$ cat config.mk
export PLATFORM = asap7
export DESIGN_NAME = first_fit_alloc_flat
export DESIGN_NICKNAME = d
export VERILOG_FILES = /design/src/rtl/first_fit_alloc_pkg.sv /design/src/rtl/first_fit_alloc_if.sv /design/src/rtl/first_fit_alloc_lsu.sv /design/src/rtl/first_fit_alloc.sv /design/src/flat_wrapper.sv
export SDC_FILE = /design/constraint.sdc
export NUM_CORES = 1
export LEC_CHECK = 0
export BUFFER_PORTS_ARGS = -buffer_cell BUFx2_ASAP7_75t_R
export CORE_UTILIZATION = 30
export CORNER = TC
export CTS_CLUSTER_DIAMETER = 30
export DETAILED_ROUTE_END_ITERATION = 10
export SLEW_MARGIN = 10
export SYNTH_ARGS = -nofsm -noshare
export SYNTH_HDL_FRONTEND = slang
export SYNTH_SLANG_ARGS = --single-unit
$ cat constraint.sdc
# times in ps, capacitances in fF
create_clock -name clk_i -period 1170 [get_ports clk_i]
set_clock_uncertainty 5 [all_clocks]
set_input_delay 351 -clock clk_i [delete_from_list [all_inputs] [get_ports clk_i]]
set_output_delay 351 -clock clk_i [all_outputs]
set_load 3 [all_outputs]
$ cat src/rtl/first_fit_alloc_pkg.sv
// Shared types for the first-fit allocator: LSU op codes, header request/response
// structs, allocator FSM states and the request-size rounding helper.
package allocator_pkg;

  localparam int DATA_W = 32;
  localparam logic [DATA_W-1:0] NULL_ADDR = '0;
  localparam logic [DATA_W-1:0] BLOCK_HEADER_SIZE = 32'd8;
  localparam int ALIGN_BYTES = 8;

  typedef enum logic [2:0] {
    LSU_NOP    = 3'd0,
    LSU_LOAD   = 3'd1,
    LSU_INSERT = 3'd2,
    LSU_DELETE = 3'd3,
    LSU_LOCK   = 3'd4,
    LSU_UNLOCK = 3'd5
  } lsu_op_e;

  typedef struct packed {
    logic              val;
    lsu_op_e           op;
    logic [DATA_W-1:0] addr;
    logic [DATA_W-1:0] size;
    logic [DATA_W-1:0] next_addr;
  } header_data_req_t;

  typedef struct packed {
    logic              val;
    logic [DATA_W-1:0] size;
    logic [DATA_W-1:0] next_addr;
  } header_data_rsp_t;

  typedef enum logic [3:0] {
    S_IDLE, S_CALC, S_LOCK, S_LOAD_HEAD, S_LOAD_CUR, S_CHECK,
    S_SPLIT_REM, S_SPLIT_NEW, S_UNLINK, S_UNLOCK, S_RESPOND
  } alloc_state_e;

  // Bit DATA_W of the result flags overflow of the rounded size plus header.
  function automatic logic [DATA_W:0] calc_need(input logic [DATA_W-1:0] size);
    logic [DATA_W:0] mask;
    logic [DATA_W:0] rounded;
    mask    = (DATA_W+1)'(ALIGN_BYTES - 1);
    rounded = ({1'b0, size} + mask) & ~mask;
    return rounded + {1'b0, BLOCK_HEADER_SIZE};
  endfunction

endpackage

$ cat src/rtl/first_fit_alloc_if.sv
// Allocation request/response handshake bundle between a client and the allocator.
interface first_fit_alloc_if;
  import allocator_pkg::*;

  logic              req_val;
  logic              req_rdy;
  logic [DATA_W-1:0] req_size;
  logic              rsp_val;
  logic              rsp_rdy;
  logic [DATA_W-1:0] rsp_addr;
  logic              rsp_ok;

  modport master (output req_val, req_size, rsp_rdy,
                  input  req_rdy, rsp_val, rsp_addr, rsp_ok);
  modport slave  (input  req_val, req_size, rsp_rdy,
                  output req_rdy, rsp_val, rsp_addr, rsp_ok);
endinterface

$ cat src/rtl/first_fit_alloc_lsu.sv
// Single-outstanding LSU port: latches a command on start_i, holds val until the
// LSU accepts, then waits for the response with lsu_rsp_rdy_o high.
module lsu_req_port
  import allocator_pkg::*;
(
  input  logic             clk_i,
  input  logic             rst_i,
  input  logic             start_i,
  input  header_data_req_t req_i,
  output logic             done_o,
  output header_data_rsp_t rsp_o,
  output header_data_req_t lsu_req_o,
  input  logic             lsu_ready_i,
  input  header_data_rsp_t lsu_rsp_i,
  output logic             lsu_rsp_rdy_o
);

  typedef enum logic [1:0] {P_IDLE, P_ISSUE, P_WAIT} port_state_e;

  port_state_e      state_q, state_d;
  header_data_req_t req_q, req_d;

  always_ff @(posedge clk_i) begin
    if (rst_i) begin
      state_q <= P_IDLE;
      req_q   <= '0;
    end else begin
      state_q <= state_d;
      req_q   <= req_d;
    end
  end

  always_comb begin
    state_d       = state_q;
    req_d         = req_q;
    done_o        = 1'b0;
    lsu_req_o     = '0;
    lsu_rsp_rdy_o = 1'b0;
    rsp_o         = lsu_rsp_i;
    case (state_q)
      P_IDLE: begin
        if (start_i) begin
          req_d     = req_i;
          req_d.val = 1'b1;
          state_d   = P_ISSUE;
        end
      end
      P_ISSUE: begin
        lsu_req_o = req_q;
        if (lsu_ready_i) state_d = P_WAIT;
      end
      P_WAIT: begin
        lsu_rsp_rdy_o = 1'b1;
        if (lsu_rsp_i.val) begin
          done_o  = 1'b1;
          state_d = P_IDLE;
        end
      end
      default: state_d = P_IDLE;
    endcase
  end

endmodule

$ cat src/rtl/first_fit_alloc.sv
// First-fit free-list allocator walking block headers through an LSU.
// Define ALLOC_LOCK_EN to bracket each list walk with LOCK/UNLOCK on the list head.
module first_fit_alloc
  import allocator_pkg::*;
#(
  parameter logic [DATA_W-1:0] FREE_LIST_HEAD = 'h0,
  parameter int unsigned       MIN_SPLIT      = 32,
  parameter int unsigned       MAX_WALK       = 1024
) (
  input  logic                clk_i,
  input  logic                rst_i,
  first_fit_alloc_if.slave    bus,
  output header_data_req_t    lsu_req_o,
  input  logic                lsu_ready_i,
  input  header_data_rsp_t    lsu_rsp_i,
  output logic                lsu_rsp_rdy_o
);

  localparam int WALK_W = $clog2(MAX_WALK + 1);
`ifdef ALLOC_LOCK_EN
  localparam alloc_state_e S_FIRST = S_LOCK;
  localparam alloc_state_e S_LAST  = S_UNLOCK;
`else
  localparam alloc_state_e S_FIRST = S_LOAD_HEAD;
  localparam alloc_state_e S_LAST  = S_RESPOND;
`endif

  alloc_state_e      state_q, state_d;
  logic [DATA_W-1:0] size_q, size_d, need_q, need_d;
  logic [DATA_W-1:0] prev_q, prev_d, cur_q, cur_d;
  logic [DATA_W-1:0] cur_size_q, cur_size_d, cur_next_q, cur_next_d;
  logic [DATA_W-1:0] blk_q, blk_d;
  logic [WALK_W-1:0] walk_q, walk_d;
  logic              ok_q, ok_d, pend_q, pend_d;

  logic              start, lsu_done, op_done, fits;
  header_data_req_t  cmd;
  header_data_rsp_t  lsu_rsp;
  logic [DATA_W:0]   need_calc;
  logic [DATA_W-1:0] rem;

  lsu_req_port u_port (
    .clk_i, .rst_i,
    .start_i(start), .req_i(cmd), .done_o(lsu_done), .rsp_o(lsu_rsp),
    .lsu_req_o, .lsu_ready_i, .lsu_rsp_i, .lsu_rsp_rdy_o
  );

  assign op_done   = lsu_done & lsu_rsp.val;
  assign need_calc = calc_need(size_q);
  assign fits      = cur_size_q >= need_q;
  assign rem       = fits ? (cur_size_q - need_q) : '0;

  assign bus.req_rdy  = (state_q == S_IDLE);
  assign bus.rsp_val  = (state_q == S_RESPOND);
  assign bus.rsp_ok   = ok_q;
  assign bus.rsp_addr = ok_q ? (blk_q + BLOCK_HEADER_SIZE) : '0;

  always_ff @(posedge clk_i) begin
    if (rst_i) begin
      state_q <= S_IDLE;  size_q <= '0;  need_q <= '0;
      prev_q <= '0;  cur_q <= '0;  cur_size_q <= '0;  cur_next_q <= '0;
      blk_q <= '0;  walk_q <= '0;  ok_q <= 1'b0;  pend_q <= 1'b0;
    end else begin
      state_q <= state_d;  size_q <= size_d;  need_q <= need_d;
      prev_q <= prev_d;  cur_q <= cur_d;  cur_size_q <= cur_size_d;  cur_next_q <= cur_next_d;
      blk_q <= blk_d;  walk_q <= walk_d;  ok_q <= ok_d;  pend_q <= pend_d;
    end
  end

  always_comb begin
    state_d = state_q;  size_d = size_q;  need_d = need_q;
    prev_d = prev_q;  cur_d = cur_q;  cur_size_d = cur_size_q;  cur_next_d = cur_next_q;
    blk_d = blk_q;  walk_d = walk_q;  ok_d = ok_q;  pend_d = pend_q;
    start = 1'b0;
    cmd = '0;
    cmd.val = 1'b1;
    case (state_q)
      S_LOCK:      begin cmd.op = LSU_LOCK;   cmd.addr = FREE_LIST_HEAD; end
      S_LOAD_HEAD: begin cmd.op = LSU_LOAD;   cmd.addr = FREE_LIST_HEAD; end
      S_LOAD_CUR:  begin cmd.op = LSU_LOAD;   cmd.addr = cur_q; end
      S_SPLIT_REM: begin cmd.op = LSU_INSERT; cmd.addr = cur_q; cmd.size = rem;
                         cmd.next_addr = cur_next_q; end
      S_SPLIT_NEW: begin cmd.op = LSU_INSERT; cmd.addr = cur_q + rem; cmd.size = need_q;
                         cmd.next_addr = NULL_ADDR; end
      S_UNLINK:    begin cmd.op = LSU_DELETE; cmd.addr = prev_q; cmd.next_addr = cur_next_q; end
      S_UNLOCK:    begin cmd.op = LSU_UNLOCK; cmd.addr = FREE_LIST_HEAD; end
      default:     cmd = '0;
    endcase
    // Every state with a command issues it exactly once, then waits for completion.
    if (cmd.op != LSU_NOP) begin
      if (!pend_q) begin
        start  = 1'b1;
        pend_d = 1'b1;
      end else if (op_done) begin
        pend_d = 1'b0;
      end
    end
    case (state_q)
      S_IDLE: if (bus.req_val) begin
        size_d = bus.req_size;  ok_d = 1'b0;  walk_d = '0;  blk_d = '0;
        state_d = S_CALC;
      end
      S_CALC: begin
        need_d = need_calc[DATA_W-1:0];
        state_d = (size_q == '0 || need_calc[DATA_W]) ? S_RESPOND : S_FIRST;
      end
      S_LOCK: if (op_done) state_d = S_LOAD_HEAD;
      S_LOAD_HEAD: if (op_done) begin
        prev_d  = FREE_LIST_HEAD;
        cur_d   = lsu_rsp.next_addr;
        state_d = (lsu_rsp.next_addr == NULL_ADDR) ? S_LAST : S_LOAD_CUR;
      end
      S_LOAD_CUR: if (op_done) begin
        cur_size_d = lsu_rsp.size;
        cur_next_d = lsu_rsp.next_addr;
        state_d    = S_CHECK;
      end
      S_CHECK: begin
        if (fits) begin
          state_d = (rem >= DATA_W'(MIN_SPLIT)) ? S_SPLIT_REM : S_UNLINK;
        end else begin
          prev_d  = cur_q;
          cur_d   = cur_next_q;
          walk_d  = walk_q + WALK_W'(1);
          state_d = (cur_next_q == NULL_ADDR || walk_d == WALK_W'(MAX_WALK)) ? S_LAST : S_LOAD_CUR;
        end
      end
      S_SPLIT_REM: if (op_done) state_d = S_SPLIT_NEW;
      S_SPLIT_NEW: if (op_done) begin
        blk_d = cur_q + rem;  ok_d = 1'b1;  state_d = S_LAST;
      end
      S_UNLINK: if (op_done) begin
        blk_d = cur_q;  ok_d = 1'b1;  state_d = S_LAST;
      end
      S_UNLOCK: if (op_done) state_d = S_RESPOND;
      S_RESPOND: if (bus.rsp_rdy) state_d = S_IDLE;
      default: state_d = S_IDLE;
    endcase
  end

endmodule
$ cat src/flat_wrapper.sv
// flat-port wrapper written by rule: the top's interface ports become plain ports
module first_fit_alloc_flat import allocator_pkg::*;
#(
  parameter logic [DATA_W-1:0] FREE_LIST_HEAD = 'h0,
  parameter int unsigned       MIN_SPLIT      = 32,
  parameter int unsigned       MAX_WALK       = 1024
)
  (clk_i, rst_i, lsu_req_o, lsu_ready_i, lsu_rsp_i, lsu_rsp_rdy_o, bus_req_val, bus_req_size, bus_rsp_rdy, bus_req_rdy, bus_rsp_val, bus_rsp_addr, bus_rsp_ok);
  first_fit_alloc_if bus_i ();
  input  logic clk_i;
  input  logic rst_i;
  output header_data_req_t lsu_req_o;
  input  logic lsu_ready_i;
  input  header_data_rsp_t lsu_rsp_i;
  output logic lsu_rsp_rdy_o;
  input wire logic [$bits(bus_i.req_val)-1:0] bus_req_val;
  input wire logic [$bits(bus_i.req_size)-1:0] bus_req_size;
  input wire logic [$bits(bus_i.rsp_rdy)-1:0] bus_rsp_rdy;
  output wire logic [$bits(bus_i.req_rdy)-1:0] bus_req_rdy;
  output wire logic [$bits(bus_i.rsp_val)-1:0] bus_rsp_val;
  output wire logic [$bits(bus_i.rsp_addr)-1:0] bus_rsp_addr;
  output wire logic [$bits(bus_i.rsp_ok)-1:0] bus_rsp_ok;
  assign bus_i.req_val = bus_req_val;
  assign bus_i.req_size = bus_req_size;
  assign bus_i.rsp_rdy = bus_rsp_rdy;
  assign bus_req_rdy = bus_i.req_rdy;
  assign bus_rsp_val = bus_i.rsp_val;
  assign bus_rsp_addr = bus_i.rsp_addr;
  assign bus_rsp_ok = bus_i.rsp_ok;
  first_fit_alloc #(.FREE_LIST_HEAD(FREE_LIST_HEAD), .MIN_SPLIT(MIN_SPLIT), .MAX_WALK(MAX_WALK)) u_core (.clk_i(clk_i), .rst_i(rst_i), .bus(bus_i), .lsu_req_o(lsu_req_o), .lsu_ready_i(lsu_ready_i), .lsu_rsp_i(lsu_rsp_i), .lsu_rsp_rdy_o(lsu_rsp_rdy_o));
endmodule
==> results of run 1 <==
repair_timing:
action	4_1_cts	5_1_grt
gates resized for setup	0	1
setup buffers	0	14
endpoints found under the setup margin	0	1
layer usage:
metal,GRT usage (%),vias to the layer above
M2,22.17,13846
M4,2.519,184
M6,0,0
M3,15.68,1264
M5,1.421,0
M1,-,9329
M7,0,-
cell usage after synthesis, types with 6 or more instances:
library cell,number
OA222x2,6
DFFHQNx1,340
OR3x1,127
AO21x1,90
INVx1,95
AND5x1,14
OA22x2,9
XNOR2x2,90
OAI21x1,45
MAJx2,30
OA21x2,186
BUFx2,205
AND3x1,63
AOI211x1,36
XOR2x2,45
AO221x1,32
OR5x1,19
NAND2x1,226
AOI221x1,27
NOR2x1,220
AO32x1,14
AO22x1,16
AND2x2,130
OR4x1,39
AO211x2,6
OA211x2,234
OR2x2,86
OA31x2,18
OAI22x1,38
AND4x1,28
AOI21x1,26
NOR3x1,8
per-stage QoR:
step / utilization (%) / area, sq um / cells
2_1_floorplan: - / 328.0 / 2558
3_3_place_gp: 31.40 / 341.2 / 2913
3_5_place_dp: 31.41 / 341.4 / 2914
4_1_cts: 32.34 / 351.4 / 2951
5_1_grt: 32.45 / 352.7 / 2965
6_report: 32.45 / 352.7 / 2965
area by class of cell:
class / count / area (sq um)
repair buffers: 270 / 20.66
clock buffers: 31 / 8.675
multi-input cells: 1917 / 209.7
well taps: 306 / 8.923
inverters: 95 / 4.199
clock inverters: 6 / 1.400
fillers: 5229 / 734.1
flip-flops and latches: 340 / 99.16
worst max-delay path by stage:
stage / slack [ps] / endpoint / cells after the start / start
2_1_floorplan: 153 / bus_rsp_addr[31] / 15 / u_core.blk_q[3]
3_3_place_gp: 118 / bus_rsp_addr[31] / 16 / u_core.blk_q[3]
3_5_place_dp: 109 / bus_rsp_addr[31] / 16 / u_core.blk_q[3]
4_1_cts: 0.5 / bus_rsp_addr[31] / 16 / u_core.blk_q[3]
5_1_grt: 0.05 / bus_rsp_addr[31] / 16 / u_core.blk_q[3]
6_report: 24 / bus_rsp_addr[31] / 16 / u_core.blk_q[3]
where the power goes:
group          internal [mW]  total, mW  switching, mW  leakage (nW)
Sequential             0.471      0.565         0.0932          75.2
Combinational          0.433      0.968          0.535           248
Clock                  0.161      0.297          0.136          14.6
cell usage in the layout (no fill, tap or decap), types with 13 or more instances in the layout:
| cell | instances |
|---|---|
| DFFHQNx1 | 339 |
| BUFx2 | 237 |
| OA211x2 | 234 |
| NAND2x1 | 226 |
| NOR2x1 | 220 |
| OA21x2 | 186 |
| AND2x2 | 130 |
| OR3x1 | 127 |
| INVx1 | 94 |
| XNOR2x2 | 90 |
| AO21x1 | 90 |
| OR2x2 | 86 |
| AND3x1 | 63 |
| OAI21x1 | 45 |
| XOR2x2 | 45 |
| OR4x1 | 39 |
| OAI22x1 | 38 |
| AOI211x1 | 36 |
| AO221x1 | 32 |
| MAJx2 | 30 |
| AND4x1 | 28 |
| AOI221x1 | 27 |
| AOI21x1 | 26 |
| BUFx3 | 25 |
| OR5x1 | 19 |
| BUFx16f | 19 |
| OA31x2 | 18 |
| AO22x1 | 16 |
| AND5x1 | 14 |
| AO32x1 | 13 |
critical path, cell delays in order, from the launching register on:
cell and delay (ps):
DFFHQNx2 71, OR5x1 61, OR3x1 42, OR3x1 43, OR3x1 44, OR3x1 40, OR2x2 32, OR3x1 40
OR3x1 42, OR3x1 43, OR3x1 41, OR3x1 42, OR3x1 38, OR3x1 36, XOR2x2 36, AND2x2 19
BUFx2 23
flip-flops by register name (all words and copies together), names as in the netlist:
| signal | cells |
|---|---|
| u_core.blk_q | 32 |
| u_core.cur_size_q | 32 |
| u_core.size_q | 32 |
| u_core.u_port.state_q | 2 |
| u_core.prev_q | 32 |
| u_core.bus.rsp_ok | 1 |
| u_core.cur_next_q | 32 |
| u_core.state_q | 4 |
| u_core.cur_q | 32 |
| u_core.u_port.req_q | 100 |
| u_core.pend_q | 1 |
| u_core.walk_q | 11 |
| u_core.need_q | 29 |
cell families (layout without fill, tap and decap cells):
| group | Yosys count | after routing | synth area share (%) |
|---|---|---|---|
| simple gates | 963 | 963 | 26.52 |
| compound gates | 786 | 786 | 29.42 |
| flops | 340 | 340 | 30.23 |
| buf+inv | 301 | 402 | 5.850 |
| xor+xnor | 136 | 136 | 6.655 |
| fa+ha+maj | 32 | 32 | 1.325 |
==> results.sh, run 1 <==
export IMPL_crit_path_end_kind="primary output"
export IMPL_wl_per_cell_microns=3.085
export IMPL_grt_overflow_total=0
export IMPL_drc=0
export IMPL_regToRegEndpoint="u_core.u_port.req_q[92]"
export IMPL_ioPinCount=238
export IMPL_synthTopCellsByArea="DFFHQNx1 30%, OA211x2 8.3%, NAND2x1 6.0%, NOR2x1 5.9%, OA21x2 5.8%"
export IMPL_final_net_count=2750
export IMPL_setup_tns_ps=0
export IMPL_syn_to_final_growth_pct=7.531
export IMPL_gp_congestion=0.5925
export IMPL_core_sq_um=1087
export IMPL_antenna_cells=0
export IMPL_grt_max_degree=109
export IMPL_synth_top_cell_by_area="DFFHQNx1"
export IMPL_dr_pass1_iters=4
export IMPL_syn_inst=2558
export IMPL_slew_violations=0
export IMPL_crit_arrival_ps=790
export IMPL_power_total_mw=1.829
export IMPL_status="completed"
export IMPL_min_period_over_period_pct=97.94
export IMPL_slew_headroom_pct=8.597
export IMPL_yosysWarnings=1
export IMPL_max_cap_violations=0
export IMPL_hold_path_class="reg2reg"
export IMPL_dp_slack_ps=109.4
export IMPL_clk_pin_slew_ps=17
export IMPL_syn_area_per_cell_sq_um=0.1282
export IMPL_die_w_microns=35.06
export IMPL_syn_cell_area_sq_um=328.0
export IMPL_r2r_start="u_core.need_q[7]"
export IMPL_async_reset_ff_share_pct=0
export IMPL_rows=122
export IMPL_r2r_slack_ps=316
export IMPL_ys_seq_area_share_pct=30.23
export IMPL_required_ps=814
export IMPL_wl_m3_mm=4.038
export IMPL_initial_utilization_pct=30.18
export IMPL_dr_total_vias=24623
export IMPL_syn_nets=2662
export IMPL_cp_max_fo=5
export IMPL_setup_viol=0
export IMPL_routed_via_density=8.305
export IMPL_cts_path_max_buffers=3
export IMPL_rsz0062_at_grt="no"
export IMPL_root_buffer="BUFx8"
export IMPL_drt_m2_wl_mm=4.058
export IMPL_p_leak_nw=337.8
export IMPL_min_from="u_core.u_port.req_q[99]"
export IMPL_yosys_area_top_type_share_pct=30.23
export IMPL_start_kind="register"
export IMPL_setup_slack_ps=24.13
export IMPL_cts_sinks=340
export IMPL_dr_wl_m4_microns=800
export IMPL_grt_pass1_vias=21081
export IMPL_hold_violations=0
export IMPL_vdd_drop_max_mv=2.417
export IMPL_dpl_hpwl_mm=6.801
export IMPL_cts_tree="done"
export IMPL_max_clock_freq_mhz=872.7
export IMPL_period_minus_slack_ps=1146
export IMPL_totalWireLength_mm=9.146
export IMPL_hold_end="u_core.u_port.req_q[99]"
export IMPL_grt_pass1_wl_mm=13.14
export IMPL_hold_path_depth=1
export IMPL_power_density_nw_per_um2=5186
export IMPL_dieArea_sq_um=1229
export IMPL_ff2ff_path_depth=19
export IMPL_synth_distinct_cells=38
export IMPL_drive_above_1_share_pct=43.32
export IMPL_worst_slew_pin_slew_ps=292.5
export IMPL_cts_inserted_buffers=22
export IMPL_holdWs_ps=51.25
export IMPL_port_buffers=237
export IMPL_ant_nets=0
export IMPL_cts_hold_buffers=0
export IMPL_htreeDepth=1
export IMPL_track_usage_pct=8.544
export IMPL_critPathKind="reg2out"
export IMPL_die_y_microns=35.06
export IMPL_synth_seq_cells=340
export IMPL_synthFlopType="DFFHQNx1"
export IMPL_topRoutingLayerUsed="M5"
export IMPL_clk_latency_ps=100
export IMPL_drt_iter0_drc=605
No activity file was read; power rests on OpenSTA's default activity.
==> run 2: changes to the inputs <==
--- a/config.mk
+++ b/config.mk
@@ -13,4 +13,6 @@
 export SLEW_MARGIN = 10
 export SYNTH_ARGS = -nofsm -noshare
 export SYNTH_HDL_FRONTEND = slang
+export SYNTH_HIERARCHICAL = 1
+export SYNTH_MINIMUM_KEEP_SIZE = 0
 export SYNTH_SLANG_ARGS = --single-unit
==> results.sh, run 2 <==
export IMPL_crit_path_end_kind="primary output"
export IMPL_grt_pass1_vias=21589
export IMPL_max_clock_freq_mhz=873.9
export IMPL_ioPinCount=238
export IMPL_cts_tree="done"
export IMPL_setup_slack_ps=25.68
export IMPL_clk_pin_slew_ps=18
export IMPL_synth_most_common_cell="DFFHQNx1"
export IMPL_hold_path_class="reg2reg"
export IMPL_syn_nets=2828
export IMPL_dieArea_sq_um=1277
export IMPL_wl_per_cell_microns=3.036
export IMPL_rows=124
export IMPL_cts_sinks=340
export IMPL_synth_commonest_cells="340 x DFFHQNx1, 320 x NAND2x1, 313 x OA211x2"
export IMPL_synth_distinct_cells=47
export IMPL_cts_hold_buffers=0
export IMPL_synthFlopType="DFFHQNx1"
export IMPL_rsz0062_at_grt="no"
export IMPL_max_cap_violations=0
export IMPL_async_reset_ff_share_pct=0
export IMPL_dpl_hpwl_mm=7.068
export IMPL_ys_seq_area_share_pct=29.03
export IMPL_dr_total_vias=25746
export IMPL_setup_tns_ps=0
export IMPL_critPathKind="reg2out"
export IMPL_grt_pass1_wl_mm=13.22
export IMPL_yosysWarnings=34
export IMPL_worst_slew_pin_slew_ps=344.2
export IMPL_cts_inserted_buffers=21
export IMPL_start_kind="register"
export IMPL_power_total_mw=1.834
export IMPL_vdd_drop_max_mv=1.785
export IMPL_die_w_microns=35.74
export IMPL_final_cell_mix="340 x DFFHQNx1, 320 x NAND2x1, 313 x OA211x2, 238 x BUFx2, 210 x NOR2x1"
export IMPL_violations="slew limit"
export IMPL_synthTopCellsByArea="DFFHQNx1 29%, OA211x2 11%, NAND2x1 8.2%, BUFx2 5.5%, NOR2x1 5.4%"
export IMPL_ant_nets=0
export IMPL_fill_cells=5333
export IMPL_cts_path_max_buffers=3
export IMPL_slew_violations=29
export IMPL_gp_congestion=0.5966
export IMPL_initial_utilization_pct=30.28
export IMPL_antenna_cells=0
export IMPL_clk_latency_ps=96
export IMPL_min_period_over_period_pct=97.81
export IMPL_p_leak_nw=343.0
export IMPL_drt_iter0_drc=869
export IMPL_drive_above_1_share_pct=40.12
export IMPL_layout_commonest_cell="DFFHQNx1"
export IMPL_period_minus_slack_ps=1144
export IMPL_die_y_microns=35.74
export IMPL_syn_to_final_growth_pct=5.242
export IMPL_final_net_count=2837
export IMPL_cp_max_fo=6
export IMPL_syn_cell_area_sq_um=341.6
export IMPL_syn_area_per_cell_sq_um=0.1253
export IMPL_htreeDepth=1
export IMPL_synth_top_cell_by_area="DFFHQNx1"
export IMPL_grt_max_degree=141
export IMPL_yosys_area_top_type_share_pct=29.03
export IMPL_track_usage_pct=8.306
export IMPL_required_ps=814
export IMPL_largest_reg_flops=100
export IMPL_hold_violations=0
export IMPL_power_density_nw_per_um2=5101
export IMPL_grt_overflow_total=0
export IMPL_cts_resized=0
export IMPL_port_buffers=237
export IMPL_dr_pass1_iters=4
export IMPL_seq_area_sq_um=99.14
export IMPL_dp_slack_ps=128.0
export IMPL_synth_seq_cells=340
export IMPL_multi_input_area_sq_um=215.4
export IMPL_status="complete, but fails checks"
export IMPL_root_buffer="BUFx8"
export IMPL_setup_viol=0
export IMPL_largest_register="u_core/u_port/req_q"
export IMPL_core_sq_um=1128
export IMPL_drc=0
export IMPL_crit_arrival_ps=788
export IMPL_syn_inst=2725
export IMPL_routed_via_density=8.419
export IMPL_cts_setup_buffers=0
export IMPL_slew_headroom_pct=-7.574
export IMPL_totalWireLength_mm=9.283
[run 2: changes by cell type after synthesis, sizes merged, moves of 39 or more]
| cell | change |
|---|---|
| NAND2 | +95 |
| OR2 | -39 |
| OR3 | -59 |
| OA21 | -103 |
| INV | +61 |
| OA211 | +79 |
| BUF | +65 |
[run 2: power breakdown]
| part | internal, mW | leakage, nW | switching, mW |
|---|---|---|---|
| clock | 0.140 | 12.8 | 0.131 |
| combinational | 0.441 | 255 | 0.568 |
| sequential | 0.464 | 75.4 | 0.0901 |
| total | 1.04 | 343 | 0.789 |
[run 2: final timing paths]
check                     startpoint                      end  slack (ps)  cells past startpoint
min reg2reg  u_core/u_port/req_q[99]  u_core/u_port/req_q[99]          53                      1
max reg2reg        u_core/need_q[28]  u_core/u_port/req_q[86]         342                     17
min          u_core/u_port/req_q[99]  u_core/u_port/req_q[99]          53                      1
max                  u_core/blk_q[3]         bus_rsp_addr[31]          26                     15
[run 2: cell type report]
class / instances / share of cell area [%]
multi-input combinational: 1958 / 59.92
sequential: 340 / 27.58
timing repair buffer: 257 / 5.536
tap: 311 / 2.523
clock buffer: 28 / 2.105
inverter: 156 / 1.914
clock inverter: 8 / 0.4178
[run 2: per-layer routing]
layer	routed length, microns	global-route usage, %	up-vias	part of all wire, %
M7	0	0	-	0
M4	817	1.837	157	8.8
M6	7	0	0	0.075
M3	4118	15.18	1406	44
M5	243	1.506	2	2.6
M2	4096	22.03	14487	44
M1	-	-	9694	-
[run 2: critical path, cell delays in order (launching register included)]
cell and delay [ps]:
DFFHQNx1 72, OR5x2 66, OR4x2 55, OR3x2 46, OR4x2 56, OR4x2 57, OR4x2 55, OR2x2 30
OR3x1 40, OR2x2 31, OR3x1 37, OR2x2 33, OR3x1 36, XOR2x2 37, AND2x4 18, BUFx2 23
[run 2: stage by stage]
stage / utilization (%) / cells / hold WS, ps / cell area [sq um]
after floorplan: - / 2725 / 48.02 / 341.6
after global placement: 31.02 / 3021 / 52.89 / 350.0
after detailed placement: 31.02 / 3021 / 52.50 / 350.0
after CTS: 31.83 / 3057 / 52.48 / 359.0
after global routing: 31.86 / 3058 / 54.26 / 359.5
final: 31.86 / 3058 / 53.36 / 359.5
[run 2: kinds of logic after synthesis]
| kind of cell | after synthesis | share of synthesized area [%] |
|---|---|---|
| XOR/XNOR | 132 | 6.198 |
| adder cells (fa/ha/maj) | 31 | 1.212 |
| AND/OR/NAND/NOR | 1012 | 27.14 |
| flip-flops | 340 | 29.03 |
| buffers and inverters | 427 | 7.914 |
| AO/OA/AOI/OAI | 783 | 28.51 |
==> run 3: changes to the inputs <==
==> constraint.sdc (replaced) <==
# times in ps, capacitances in fF
create_clock -name clk_i -period 1331 [get_ports clk_i]
set_clock_uncertainty 5 [all_clocks]
set_input_delay 399.3 -clock clk_i [delete_from_list [all_inputs] [get_ports clk_i]]
set_output_delay 399.3 -clock clk_i [all_outputs]
set_load 3 [all_outputs]
==> results.sh, run 3 (synthesized netlist as in run 2, its figures left out) <==
export IMPL_grt_max_degree=117
export IMPL_die_w_microns=35.74
export IMPL_cts_inserted_buffers=20
export IMPL_port_buffers=237
export IMPL_layout_commonest_cell="DFFHQNx1"
export IMPL_track_usage_pct=8.408
export IMPL_wl_m3_mm=4.090
export IMPL_status="complete, but fails checks"
export IMPL_hold_violations=0
export IMPL_grt_overflow_total=0
export IMPL_setup_slack_ps=137.7
export IMPL_cts_resized=0
export IMPL_wl_per_cell_microns=3.053
export IMPL_period_minus_slack_ps=1193
export IMPL_power_total_mw=1.613
export IMPL_dpl_hpwl_mm=7.130
export IMPL_dr_wl_m4_microns=854
export IMPL_drt_iter0_drc=908
export IMPL_ant_nets=0
export IMPL_gp_congestion=0.6006
export IMPL_setup_tns_ps=0
export IMPL_p_leak_nw=344.1
export IMPL_cts_path_max_buffers=3
export IMPL_placed_cell_area_sq_um=350.3
export IMPL_core_sq_um=1128
export IMPL_setup_viol=0
export IMPL_htreeDepth=1
export IMPL_crit_path_end_kind="primary output"
export IMPL_root_buffer="BUFx8"
export IMPL_initial_utilization_pct=30.28
export IMPL_layoutNonFillerInstCount=3058
export IMPL_cts_hold_buffers=0
export IMPL_r2r_start="u_core/need_q[10]"
export IMPL_crit_arrival_ps=789
export IMPL_clk_pin_slew_ps=16
export IMPL_largest_register="u_core/u_port/req_q"
export IMPL_dieArea_sq_um=1277
export IMPL_dp_slack_ps=239.4
export IMPL_final_net_count=2837
export IMPL_dr_total_vias=25769
export IMPL_grt_pass1_wl_mm=13.42
export IMPL_clk_latency_ps=96
export IMPL_totalWireLength_mm=9.335
export IMPL_vdd_drop_max_mv=1.588
export IMPL_power_density_nw_per_um2=4491
export IMPL_min_period_over_period_pct=89.65
export IMPL_hold_path_class="reg2reg"
export IMPL_final_cell_mix="340 x DFFHQNx1, 320 x NAND2x1, 313 x OA211x2, 242 x BUFx2, 210 x NOR2x1"
export IMPL_dp_cells=3022
export IMPL_fill_cells=5246
export IMPL_grt_pass1_vias=21863
export IMPL_rsz0062_at_grt="no"
export IMPL_antenna_cells=0
export IMPL_cts_sinks=340
export IMPL_drc=0
export IMPL_dr_pass1_iters=4
export IMPL_slew_violations=20
export IMPL_ioPinCount=238
export IMPL_rows=124
export IMPL_die_y_microns=35.74
export IMPL_max_clock_freq_mhz=838.0
export IMPL_cts_tree="done"
export IMPL_cp_max_fo=6
export IMPL_critPathKind="reg2out"
export IMPL_slew_headroom_pct=-1.730
export IMPL_drive_above_1_share_pct=40.12
export IMPL_max_cap_violations=0
export IMPL_min_from="u_core/u_port/req_q[99]"
export IMPL_drt_m2_wl_mm=4.080
export IMPL_cts_setup_buffers=0
export IMPL_largest_reg_flops=100
export IMPL_start_kind="register"
export IMPL_worst_slew_pin_slew_ps=325.5
export IMPL_routed_via_density=8.427
export IMPL_final_area_sq_um=359.2
export IMPL_syn_to_final_growth_pct=5.152
export IMPL_startpoint="u_core/blk_q[3]"
export IMPL_violations="slew limit"
export IMPL_required_ps=927
## run 3: cell types whose count changed in the layout (fill, tap and decap cells not counted)
cell          before  now
BUFx2            238  242
BUFx3             12   14
BUFx6f             5    3
INVx3              4    2
BUFx10             4    5
BUFx24             2    3
BUFx4f             3    2
CKINVDCx6p67       1    0
CKINVDCx9p33       1    0
INVx5              1    0
## run 3: power breakdown
group | switching [mW] | internal [mW]
sequential | 0.0803 | 0.408
clock | 0.111 | 0.125
combinational | 0.499 | 0.390
## run 3: cell type report
class	instances	area [sq um]	area share (%)
clock buffer	32	7.946	2.212
timing repair buffer	258	20.22	5.630
sequential	340	99.14	27.60
inverter	156	6.882	1.916
clock inverter	3	0.4957	0.1380
multi-input combinational	1958	215.4	59.97
tap	311	9.069	2.525
## run 3: worst paths after layout
check                                                to  slack (ps)  depth (start not counted)
worst max register to register  u_core/u_port/req_q[89]         504                         15
worst min-delay path            u_core/u_port/req_q[99]          53                          1
worst max-delay path                   bus_rsp_addr[31]         138                         15
worst min register to register  u_core/u_port/req_q[99]          53                          1
## run 3: metal layers
layer | share of wire [%] | GRT usage (%) | up-vias
M3 | 44 | 15.19 | 1386
M4 | 9.1 | 1.894 | 180
M7 | 0 | 0 | -
M5 | 3.3 | 1.815 | 2
M1 | - | - | 9694
M6 | 0 | 0 | 0
M2 | 44 | 22.22 | 14507
## run 3: worst max-delay path: stages, from the launching register on
cell	delay, ps
DFFHQNx1	71
OR5x2	66
OR4x2	56
OR3x2	45
OR4x2	55
OR4x2	57
OR4x2	54
OR2x2	30
OR3x1	39
OR2x2	32
OR3x1	38
OR2x2	33
OR3x1	36
XOR2x2	37
AND2x4	18
BUFx2	23
## run 3: per-stage QoR
stage	utilization, %	hold slack (ps)
2_1_floorplan	-	48.02
3_3_place_gp	31.01	52.45
3_5_place_dp	31.05	53.40
4_1_cts	31.80	53.37
5_1_grt	31.84	55.11
6_report	31.84	53.26
